**config.mk**
```make
export PLATFORM = ihp-sg13g2
export DESIGN_NAME = seq_signed_divider
export DESIGN_NICKNAME = d
export VERILOG_FILES = /design/src/rtl/seq_signed_divider.sv
export SDC_FILE = /design/constraint.sdc
export NUM_CORES = 1
export LEC_CHECK = 0
export BUFFER_PORTS_ARGS = -buffer_cell sg13g2_buf_2
export CAP_MARGIN = 20
export CORE_ASPECT_RATIO = 1.2
export CORE_MARGIN = 20
export CORE_UTILIZATION = 61
export CTS_BUF_LIST = sg13g2_buf_4 sg13g2_buf_8
export CTS_CLUSTER_DIAMETER = 50
export DETAILED_ROUTE_END_ITERATION = 12
export PLACE_DENSITY = 0.9
export SLEW_MARGIN = 40
export SYNTH_ARGS = -nofsm -noshare
export SYNTH_HDL_FRONTEND = slang
export SYNTH_SLANG_ARGS = --single-unit
```
**constraint.sdc**
```tcl
create_clock -name clk -period 2.6 [get_ports clk]
set_input_delay 0.26 -clock clk [delete_from_list [all_inputs] [get_ports clk]]
set_output_delay 0.26 -clock clk [all_outputs]
set_load 0.005 [all_outputs]
```
**src/rtl/seq_signed_divider.sv**
```systemverilog
// Multicycle signed restoring divider for the DIV/DIVM path.
// Produces quotient on lo_out and remainder on hi_out; flags divide-by-zero.
module seq_signed_divider #(
    parameter int WIDTH = 32
) (
    input  logic             clk,
    input  logic             reset,
    input  logic             start,
    input  logic [WIDTH-1:0] rs_in,
    input  logic [WIDTH-1:0] rt_in,
    output logic [WIDTH-1:0] hi_out,
    output logic [WIDTH-1:0] lo_out,
    output logic             busy,
    output logic             done,
    output logic             div_zero
);

    localparam int CW = $clog2(WIDTH);
    localparam logic [CW-1:0] LAST = CW'(WIDTH - 1);

    typedef enum logic [1:0] {
        IDLE,
        CALC,
        FIX,
        ZERO
    } state_t;

    state_t state;

    logic             sign_q;
    logic             sign_r;
    logic [WIDTH-1:0] dvd;
    logic [WIDTH-1:0] dvs;
    logic [WIDTH-1:0] rem;
    logic [CW-1:0]    count;

    logic [WIDTH-1:0] rs_mag;
    logic [WIDTH-1:0] rt_mag;
    logic [WIDTH:0]   shifted;
    logic [WIDTH-1:0] diff;
    logic             ge;

    // |0x80000000| wraps back to itself, which is the right unsigned magnitude.
    always_comb begin
        rs_mag  = rs_in[WIDTH-1] ? -rs_in : rs_in;
        rt_mag  = rt_in[WIDTH-1] ? -rt_in : rt_in;
        shifted = {rem, dvd[WIDTH-1]};
        ge      = shifted >= {1'b0, dvs};
        diff    = shifted[WIDTH-1:0] - dvs;
    end

    always_ff @(posedge clk) begin
        if (reset) begin
            state    <= IDLE;
            sign_q   <= 1'b0;
            sign_r   <= 1'b0;
            dvd      <= '0;
            dvs      <= '0;
            rem      <= '0;
            count    <= '0;
            hi_out   <= '0;
            lo_out   <= '0;
            busy     <= 1'b0;
            done     <= 1'b0;
            div_zero <= 1'b0;
        end else begin
            done <= 1'b0;
            unique case (state)
                IDLE: begin
                    if (start) begin
                        sign_q   <= rs_in[WIDTH-1] ^ rt_in[WIDTH-1];
                        sign_r   <= rs_in[WIDTH-1];
                        dvd      <= rs_mag;
                        dvs      <= rt_mag;
                        rem      <= '0;
                        count    <= '0;
                        div_zero <= 1'b0;
                        busy     <= 1'b1;
                        state    <= (rt_in == '0) ? ZERO : CALC;
                    end
                end
                CALC: begin
                    // Quotient bits shift into the vacated dividend LSBs.
                    rem   <= ge ? diff : shifted[WIDTH-1:0];
                    dvd   <= {dvd[WIDTH-2:0], ge};
                    count <= count + 1'b1;
                    if (count == LAST) begin
                        state <= FIX;
                    end
                end
                FIX: begin
                    lo_out <= sign_q ? -dvd : dvd;
                    hi_out <= sign_r ? -rem : rem;
                    done   <= 1'b1;
                    busy   <= 1'b0;
                    state  <= IDLE;
                end
                ZERO: begin
                    done     <= 1'b1;
                    div_zero <= 1'b1;
                    busy     <= 1'b0;
                    state    <= IDLE;
                end
                default: begin
                    state <= IDLE;
                end
            endcase
        end
    end

endmodule
```
Word level (Yosys, flattened, before mapping)
Cells that the tools add are included.

storage, ports and cells
  bits in registers = 172
  output and inout bits = 67
  word-level logic and storage cells = 57

operators by class
  add/sub/neg operators = 6
  magnitude comparators = 1
  eq/ne operators = 6
  mux-type cells = 20
  bitwise logic cells = 1
  reduce and logical (&&, ||, !) cells = 11

operator list
  kind                                                  number
  2-to-1 mux 32 bit                                     7
  negation 32 bit                                       4
  one-hot mux 32 bit (2 select lines)                   2
  >= comparator 33 x 32 -> 1 bit                        1
  zero test 32 bit                                      1
  subtractor 32 bit                                     1
  one-hot mux 5 bit (2 select lines)                    1
  AND reduction 2 bit                                   5
  2-to-1 mux 2 bit                                      3
  one-hot mux 2 bit (3 select lines)                    1
  nonzero test 2 bit                                    3
  adder 5 x 1 -> 5 bit (second input constant)          1
  equality test 5 bit (second input constant)           1
  2-to-1 mux 5 bit                                      1
  equality test 2 bit (second input constant)           2
  != test 2 bit (second input constant)                 2
  one-hot mux 1 bit (2 select lines)                    2
  2-to-1 mux 1 bit                                      3
  equality test 2 x 1 -> 1 bit (second input constant)  1
  zero test 2 bit                                       1
  OR reduction 2 bit                                    1
  XOR 1 bit                                             1

Depth between registers and ports, before layout
Gate-level depths: netlist (run 1).

  word-level depth = 4
  depth in mapped cells = 16
  mapped depth without buffers = 13

Worst setup path before layout (run 1)
OpenSTA, ideal clock, no wires.

  path kind = input port to flip-flop
  start = input port rs_in[1]
  end = register dvd[30]
  data arrival time = 2.227 ns
  required time = 2.478 ns
  path slack = 0.250 ns
  stages on the path = 15
  buffers on the path = 2
  cells stage by stage = or4_1 > buf_4 > nor4_2 > nand4_1 > nor4_2 > nand3b_1 > nor3_2 > nand3_1 > or4_1 > buf_4 > o21ai_1 > xor2_1 > a221oi_1 > a21oi_2 > nor2_1

on the way
  word-level cells in the longest chain between the ends = 4

RTL lines
  what                                 line  text
  start, declared                      9     input logic [WIDTH-1:0] rs_in,
  negation 32 bit                      45    rs_mag = rs_in[WIDTH-1] ? -rs_in : rs_in;
  2-to-1 mux 32 bit                    45
  2-to-1 mux 32 bit                    70    if (start) begin
  one-hot mux 32 bit (2 select lines)  68    unique case (state)
  end signal, assigned                 73    dvd <= rs_mag;
  end signal, assigned                 85    dvd <= {dvd[WIDTH-2:0], ge};
  end, declared                        32    logic [WIDTH-1:0] dvd;

Every way passes these cells. The select of a mux whose other input is x is not followed.
A chain may end at the register's enable or synchronous reset.

Worst setup path after layout (run 1)
  start = register dvd[0]
  end = register lo_out[4]

on the way
  word-level cells in the longest chain between the ends = 2

RTL lines
  what                  line  text
  negation 32 bit       92    lo_out <= sign_q ? -dvd : dvd;
  2-to-1 mux 32 bit     92
  end signal, assigned  92
  end, declared         12    output logic [WIDTH-1:0] lo_out,

Every way passes these cells.

==> results_dict.tcl, run 1 <==
set metrics [dict create \
    dr.pass1.iters 5 \
    rr_worst_depth 30 \
    die_w_um 209.1 \
    rows 52 \
    finalCriticalPeriod_ps 2552 \
    crit_type "register to register" \
    start_util_pct 63.19 \
    worstHoldEndpoint "dvs[20]$_SDFFE_PP0P_" \
    path_max_fanout 4 \
    clockBufferDepth 3 \
    drc 0 \
    syn_inst 1509 \
    cts_tree "done" \
    grt_pass1_vias 11010 \
    hp-start "rt_in[20]" \
    status "complete, but fails checks" \
    min_path_cells 3 \
    n_fill_cell 1421 \
    routed_via_density 6.051 \
    portBuffers 133 \
    antenna_found_initial 0 \
    vias 11810 \
    syn_to_final_growth_pct 20.40 \
    synth.most_common_cell "nor2_1" \
    violations "max-fanout violations" \
    power.density_nw_per_um2 281.5 \
    timing.hold.ws_ps 200.6 \
    place_congestion 0.5488 \
    top_level_ports 134 \
    min_path_type "input port to register" \
    yosys.area.top_type "dfrbpq_1" \
    cpMaxStageDelayCell "or4_1" \
    grt_overflow_total 0 \
    startpoint_type "register" \
    syn_area_um2 20930 \
    drv_fanout 1 \
    hpwl_um 35200 \
    hold_viol_final 0 \
    nNetsFinal 2009 \
    finalClockSkew_ps 8.709 \
    grt_pass1_wl_um 70840 \
    wl_per_cell_um 24.02 \
    yosys-top-cells-count "nor2_1 (270), dfrbpq_1 (172), nand2_1 (143), xnor2_1 (138), o21ai_1 (126)" \
    die_y_um 242.9 \
    die_area_um2 50780 \
    core_um2 33120 \
    worst_slew_pin_slew_ps 480.0 \
    diodes 0 \
    taps 0 \
    synth-main-ff-cell "dfrbpq_1" \
    period_share_pct 98.14 \
    cap_violations 0 \
    crit_required_ps 2780 \
    reg2reg_setup_slack_ps 50 \
    fin_tns_setup_ps 0 \
    max_slew_margin_pct 80.86 \
    grt_max_degree 17 \
    p_leak_nw 654.8 \
    report.final.slew_viol_count 0 \
    max_freq_mhz 391.9 \
    slowest_delay_ps 250 \
    postCtsHoldBufs 0 \
    crit_top_cell "buf_1" \
    drt_iter0_markers 850 \
    ctsRootBufferMaster "buf_8" \
    worstReg2RegStart "dvd[0]$_SDFFE_PP0P_" \
    synth_warnings 1 \
    setup_viol 0 \
    synth.avg_cell_area_um2 13.87 \
    synth_cell_types 34 \
    setup.worst_path.end_class "register" \
    wl_um 46890 \
    cts_sinks 172 \
    clkTransAtPathRegs_ps 30 \
    rr_endpoint "lo_out[4]$_SDFFE_PP0P_" \
    grt_use_total_pct 11.72 \
    htreeDepth 5 \
    synth_seq_area_share_pct 40.27 \
    synth-seq-cells 172 \
    peakVddDrop_mv 4.237 \
    clock_latency_ps 310 \
    drive_gt1_share_pct 11.32 \
    yosys.area.top_type_share_pct 40.27 \
    synth_area_leaders "dfrbpq_1 (40%), xnor2_1 (9.6%), nor2_1 (9.4%)" \
    cts_buffers 49 \
    final_antenna_net_count 0 \
    arrival_ps 2730 \
]
==> cells in the final DEF, fill, tap and decap left out, types with 76 or more instances in the layout <==
master / instances
nand2_1: 142
a21oi_1: 98
xnor2_1: 138
tiehi: 172
dfrbpq_1: 166
nor2_1: 269
buf_1: 186
o21ai_1: 126
buf_2: 141
nor3_1: 76
inv_1: 93
==> sequential cells by signal, indices dropped and copies added, names as in the netlist <==
register  flops
sign_r        1
hi_out       32
dvd          32
done          1
count         5
busy          1
div_zero      1
state         2
rem          32
lo_out       32
dvs          32
sign_q        1
==> worst max-delay path, delay by kind of cell (launching register included) <==
kind	cells	cell delay (ps)
buffers and inverters	25	1680
AND/OR/NAND/NOR	4	440
flip-flops	1	200
XOR/XNOR	1	100
==> kinds of logic after synthesis <==
| logic type | Yosys count | synth area share [%] |
|---|---|---|
| flip-flops | 172 | 40.27 |
| other | 1 | 0.03468 |
| AND/OR/NAND/NOR | 678 | 27.23 |
| buffers and inverters | 200 | 6.668 |
| XOR/XNOR | 176 | 12.21 |
| multiplexers | 2 | 0.1734 |
| AO/OA/AOI/OAI | 280 | 13.42 |
==> worst max path at each step <==
stage | start | end | slack [ps] | cells past startpoint
floorplan | rs_in[1] | dvd[30]$_SDFFE_PP0P_ | 250 | 15
global placement | rt_in[0] | state[1]$_SDFFE_PP0P_ | -60 | 13
detailed placement | rt_in[0] | state[1]$_SDFFE_PP0P_ | -160 | 13
CTS | rem[0]$_SDFFE_PP0P_ | rem[15]$_SDFFE_PP0P_ | 0.3 | 16
global route | dvd[3]$_SDFFE_PP0P_ | lo_out[7]$_SDFFE_PP0P_ | -110 | 28
finish | dvd[0]$_SDFFE_PP0P_ | lo_out[4]$_SDFFE_PP0P_ | 50 | 30
==> cell type report <==
type / count / area [um2] / area share (%)
Clock inverter: 12 / 65.32 / 0.2593
Clock buffer: 49 / 1156 / 4.587
Sequential cell: 172 / 8437 / 33.49
Inverter: 81 / 440.9 / 1.750
Timing Repair Buffer: 330 / 2700 / 10.72
Multi-Input combinational cell: 1136 / 11150 / 44.25
Tie cell: 172 / 1248 / 4.955
==> per-stage QoR <==
step | cells | setup WS [ps] | area (um2) | util (%) | power, mW
after floorplan | 1680 | 250.3 | 22170 | - | 4.478
after global placement | 1811 | -63.95 | 23310 | 70.38 | 4.710
after detailed placement | 1811 | -158.6 | 23310 | 70.38 | 4.744
after CTS | 1876 | 0.3417 | 24560 | 74.16 | 6.960
after global routing | 1952 | -105.1 | 25190 | 76.08 | 7.332
final | 1952 | 48.39 | 25190 | 76.08 | 7.094
==> report_power, final <==
| group | internal [mW] | switching [mW] | total (mW) |
|---|---|---|---|
| clock network | 1.39 | 0.836 | 2.23 |
| registers | 3.77 | 0.0941 | 3.86 |
| logic | 0.416 | 0.587 | 1.00 |
| total | 5.58 | 1.52 | 7.09 |
==> metal layers <==
layer | routed length (um) | part of all wire [%] | GRT usage, %
Metal2 | 25140 | 54 | 32.34
Metal3 | 17680 | 38 | 15.75
Metal4 | 4057 | 8.7 | 1.089
Metal5 | 10 | 0.021 | 0
==> timing repair <==
item                                    CTS  global route
endpoints found under the setup margin   10            40
pin swaps                                 2            18
setup buffers                             4            76
gates resized for setup                   0            17
Power figures use the tool's default switching activity.
==> inputs of run 2 (changes only) <==
PLACE_DENSITY = default   (was 0.9)
PLACE_DENSITY_LB_ADDON = 0.25   (was default)
==> results_dict.tcl, run 2 (synthesis gave the netlist of run 1 again) <==
set metrics [dict create \
    status "complete, but fails checks" \
    violations "max-fanout violations" \
    final_antenna_net_count 0 \
    wl_um 43260 \
    metal3_length_um 17270 \
    multi_input_area_um2 11120 \
    dr.pass1.iters 5 \
    die_w_um 209.1 \
    rows 52 \
    grt_use_total_pct 11.25 \
    grt_max_degree 17 \
    cap_violations 0 \
    wl_per_cell_um 22.77 \
    clock_latency_ps 310 \
    cp-startpoint "dvs[1]$_SDFFE_PP0P_" \
    ctsRootBufferMaster "buf_8" \
    crit_required_ps 2770 \
    die_y_um 242.9 \
    power_mw 6.943 \
    diodes 0 \
    n_fill_cell 1554 \
    vias 11010 \
    postCtsHoldBufs 0 \
    syn_to_final_growth_pct 18.40 \
    wl_metal4_um 2349 \
    finalClockSkew_ps 8.807 \
    top_level_ports 134 \
    grt_pass1_wl_um 68250 \
    routed_via_density 5.797 \
    cts_tree "done" \
    regArea_um2 8428 \
    clkTransAtPathRegs_ps 30 \
    power.density_nw_per_um2 280.2 \
    max_slew_margin_pct 82.58 \
    min_path_type "input port to register" \
    max_freq_mhz 400.9 \
    nNetsFinal 1957 \
    grt_overflow_total 0 \
    rr_worst_depth 16 \
    worstReg2RegStart "dvs[1]$_SDFFE_PP0P_" \
    grt_pass1_vias 10790 \
    timing.hold.ws_ps 162.3 \
    finalCriticalPeriod_ps 2495 \
    layout_commonest_cell "nor2_1" \
    period_share_pct 95.95 \
    fin_tns_setup_ps 0 \
    final_util_pct 74.81 \
    rr_endpoint "rem[19]$_SDFFE_PP0P_" \
    portBuffers 133 \
    path_max_fanout 7 \
    setup_viol 0 \
    core_um2 33120 \
    endpoint "rem[19]$_SDFFE_PP0P_" \
    start_util_pct 63.19 \
    setup.worst_path.end_class "register" \
    drv_fanout 1 \
    reg2reg_setup_slack_ps 110 \
    hold_viol_final 0 \
    worst_slew_pin_slew_ps 436.8 \
    wirelength_metal2_um 23640 \
    cts_buffers 49 \
    arrival_ps 2670 \
    fin_area_um2 24780 \
    peakVddDrop_mv 4.190 \
    startpoint_type "register" \
    drive_gt1_share_pct 10.95 \
    antenna_found_initial 0 \
    final_cell_mix "nor2_1 (270), tiehi (172), dfrbpq_1 (171), nand2_1 (143), xnor2_1 (138)" \
    report.final.slew_viol_count 0 \
    crit_type "register to register" \
    htreeDepth 5 \
    clockBufferDepth 3 \
    p_leak_nw 649.9 \
    place_area_um2 23380 \
    place_congestion 0.5474 \
    drc 0 \
    hpwl_um 34540 \
    drt_iter0_markers 753 \
    die_area_um2 50780 \
    cts_sinks 172 \
    taps 0 \
]
## run 2: changes by cell type in the layout (fill, tap and decap cells not counted), sizes merged
cell / delta
buf: -52
## run 2: worst min path at each step
| stage | start | end | slack (ps) | depth (start not counted) |
|---|---|---|---|---|
| 4_1_cts | reset | hi_out[11]$_SDFFE_PP0P_ | 130 | 2 |
| 3_3_place_gp | lo_out[31]$_SDFFE_PP0P_ | lo_out[31]$_SDFFE_PP0P_ | 270 | 2 |
| 3_5_place_dp | lo_out[26]$_SDFFE_PP0P_ | lo_out[26]$_SDFFE_PP0P_ | 280 | 2 |
| 2_1_floorplan | lo_out[27]$_SDFFE_PP0P_ | lo_out[27]$_SDFFE_PP0P_ | 270 | 2 |
| 6_report | reset | hi_out[11]$_SDFFE_PP0P_ | 160 | 2 |
| 5_1_grt | reset | hi_out[11]$_SDFFE_PP0P_ | 130 | 2 |
## run 2: through the flow
| stage | instances | worst slack [ps] |
|---|---|---|
| after floorplan | 1680 | 250.3 |
| after global placement | 1822 | -36.07 |
| after detailed placement | 1822 | -132.7 |
| after CTS | 1883 | 3.628 |
| after global routing | 1900 | -86.36 |
| final | 1900 | 105.4 |
## run 2: repair_timing
item,CTS,global route
resized for setup,0,7
endpoints found under the setup margin,0,37
hold endpoints to repair,0,0
setup buffers,0,17
## run 2: metal layers
metal   share of wire (%)  track usage, %
Metal4                5.4          0.4870
Metal5                  0               0
Metal2                 55           30.42
Metal3                 40           15.98
## run 2: worst max-delay path, stage by stage, from the launching register on
cell	delay (ps)
dfrbpq_1	210
nand2b_1	120
a221oi_1	240
o21ai_1	160
a221oi_1	180
buf_2	140
o21ai_1	110
nand4_1	70
buf_2	100
nand2_1	80
a221oi_1	230
a221oi_1	80
or2_1	150
buf_2	130
buf_1	120
a22oi_1	120
nand4_1	130
## run 2: where the power goes
part           internal, mW  switching (mW)
Combinational         0.363           0.523
Sequential             3.76          0.0939
Clock                  1.39           0.804
## run 2: final cells by class
| type | instances | share of cell area [%] |
|---|---|---|
| multi-input cells | 1136 | 44.90 |
| clock buffers | 49 | 4.665 |
| tie cells | 172 | 5.038 |
| inverters | 81 | 1.780 |
| clock inverters | 12 | 0.2636 |
| repair buffers | 278 | 9.337 |
| flip-flops and latches | 172 | 34.02 |
==> inputs of run 3 (changes only) <==
RECOVER_POWER = 25   (was default)
SETUP_SLACK_MARGIN = 0.05   (was default)
SLEW_MARGIN = default   (was 40)
==> results_dict.tcl, run 3 (synthesis gave the netlist of run 1 again) <==
set metrics [dict create \
    status "complete, but fails checks" \
    violations "max-fanout violations" \
    worst_slew_pin_slew_ps 436.6 \
    grt.busiest_layer "Metal2" \
    hold_viol_final 0 \
    cts_buffers 49 \
    crit_type "register to register" \
    grt_max_degree 17 \
    path_max_fanout 4 \
    peakVddDrop_mv 4.198 \
    htreeDepth 5 \
    hpwl_um 34540 \
    die_w_um 209.1 \
    seq_power_share_pct 55.6 \
    metal2_usage_pct 30.44 \
    syn_to_final_growth_pct 18.21 \
    clkTransAtPathRegs_ps 30 \
    hp-start "reset" \
    p_sw_mw 1.423 \
    final_util_pct 74.69 \
    dp_cells 1822 \
    grt_overflow_total 0 \
    final_antenna_net_count 0 \
    fin_tns_setup_ps 0 \
    power.density_nw_per_um2 280.6 \
    p_leak_nw 645.0 \
    rsz0062_at_grt "true" \
    setup.worst_path.end_class "register" \
    vias 11080 \
    internal-power_mw 5.518 \
    min_path_type "input port to register" \
    core_um2 33120 \
    grt_util_metal3_pct 15.99 \
    cts_tree "done" \
    antenna_found_initial 0 \
    period_share_pct 93.70 \
    fin_area_um2 24740 \
    place_congestion 0.5474 \
    layout_commonest_cell "nor2_1" \
    clockBufferDepth 3 \
    diodes 0 \
    wl_per_cell_um 22.77 \
    arrival_ps 2610 \
    combPwrFrac_pct 12.8 \
    cts_sinks 172 \
    worstReg2RegStart "dvs[1]$_SDFFE_PP0P_" \
    grt_use_total_pct 11.25 \
    routed_via_density 5.814 \
    ctsRootBufferMaster "buf_8" \
    power.clock.fraction_pct 31.7 \
    final_cell_mix "nor2_1 (270), buf_1 (199), tiehi (172), dfrbpq_1 (168), nand2_1 (142)" \
    grt_pass1_wl_um 68290 \
    swShare_pct 20.50 \
    taps 0 \
    drc 0 \
    cpMaxStageDelayCell "dfrbpq_1" \
    final_cells 1905 \
    drt_iter0_markers 678 \
    die_y_um 242.9 \
    finalClockSkew_ps 8.949 \
    grt_pass1_vias 10800 \
    drive_gt1_share_pct 8.241 \
    rows 52 \
    grt_use_metal4_pct 0.4870 \
    startpoint_type "register" \
    postCtsHoldBufs 0 \
    n_fill_cell 1576 \
    slowest_delay_ps 220 \
    portBuffers 133 \
    max_freq_mhz 410.5 \
    clock_latency_ps 310 \
    path_cells "nor2b_1 > a221oi_1 > o21ai_1 > a221oi_1 > buf_2 > o21ai_1 > nand4_1 > nand2_1 > a221oi_1 > buf_1 > buf_1 > nor2_1 > mux2_1 > and2_1 > a221oi_1 > o21ai_1" \
    place_area_um2 23380 \
    cap_violations 0 \
    cp-startpoint "dvs[1]$_SDFFE_PP0P_" \
    wl_um 43370 \
    start_util_pct 63.19 \
    setup_viol 0 \
    top_level_ports 134 \
    dr.pass1.iters 4 \
    nNetsFinal 1962 \
    crit_required_ps 2770 \
    power_mw 6.942 \
    finalCriticalPeriod_ps 2436 \
    drv_fanout 1 \
    crit_top_cell "a221oi_1" \
    max_slew_margin_pct 82.59 \
    die_area_um2 50780 \
    report.final.slew_viol_count 0 \
]
==> run 3: repair_timing <==
| action | in CTS | in global routing |
|---|---|---|
| endpoints found under the hold margin | 0 | 0 |
| resized for setup | 0 | 13 |
| pin swaps | 2 | 19 |
| endpoints found under the setup margin | 7 | 37 |
| setup buffers | 2 | 20 |
==> run 3: area by class of cell <==
cell class	instances	area (um2)	area share, %
tie cells	172	1248	5.047
clock inverters	12	65.32	0.2641
clock buffers	49	1156	4.672
flip-flops and latches	172	8433	34.09
multi-input cells	1136	11150	45.06
inverters	81	440.9	1.782
repair buffers	283	2246	9.081
==> run 3: worst max-delay path, delay by kind of cell (launching register included) <==
kind                   cells  cell delay [ps]
AO/OA/AOI/OAI              7              870
AND/OR/NAND/NOR            5              710
buffers and inverters      3              300
flip-flops                 1              220
multiplexers               1              210
==> run 3: final timing paths <==
path | cells after the start | slack [ps] | end
worst max-delay path | 16 | 160 | rem[30]$_SDFFE_PP0P_
worst max register to register | 16 | 160 | rem[30]$_SDFFE_PP0P_
worst min-delay path | 2 | 160 | hi_out[11]$_SDFFE_PP0P_
worst min register to register | 2 | 290 | lo_out[26]$_SDFFE_PP0P_
==> run 3: per-layer routing <==
| layer | vias to the layer above | wire length (um) |
|---|---|---|
| Metal1 | 5736 | - |
| Metal2 | 4958 | 23730 |
| Metal3 | 382 | 17250 |
| Metal4 | 0 | 2395 |
| Metal5 | - | 0 |
==> run 3: power groups by stage <==
stage          clock (mW)  sequential (mW)  combinational (mW)
4_1_cts              2.21             3.86               0.857
5_1_grt              2.35             3.87               0.985
2_1_floorplan           0             3.85               0.632
3_3_place_gp            0             3.88               0.826
3_5_place_dp            0             3.89               0.849
6_report             2.20             3.86               0.885
==> run 3: through the flow <==
step / hold WS, ps / worst slack, ps
CTS: 133.6 / 57.63
detailed placement: 279.5 / -132.7
finish: 156.6 / 163.8
global route: 130.2 / -26.11
global placement: 272.6 / -36.07
floorplan: 269.9 / 250.3
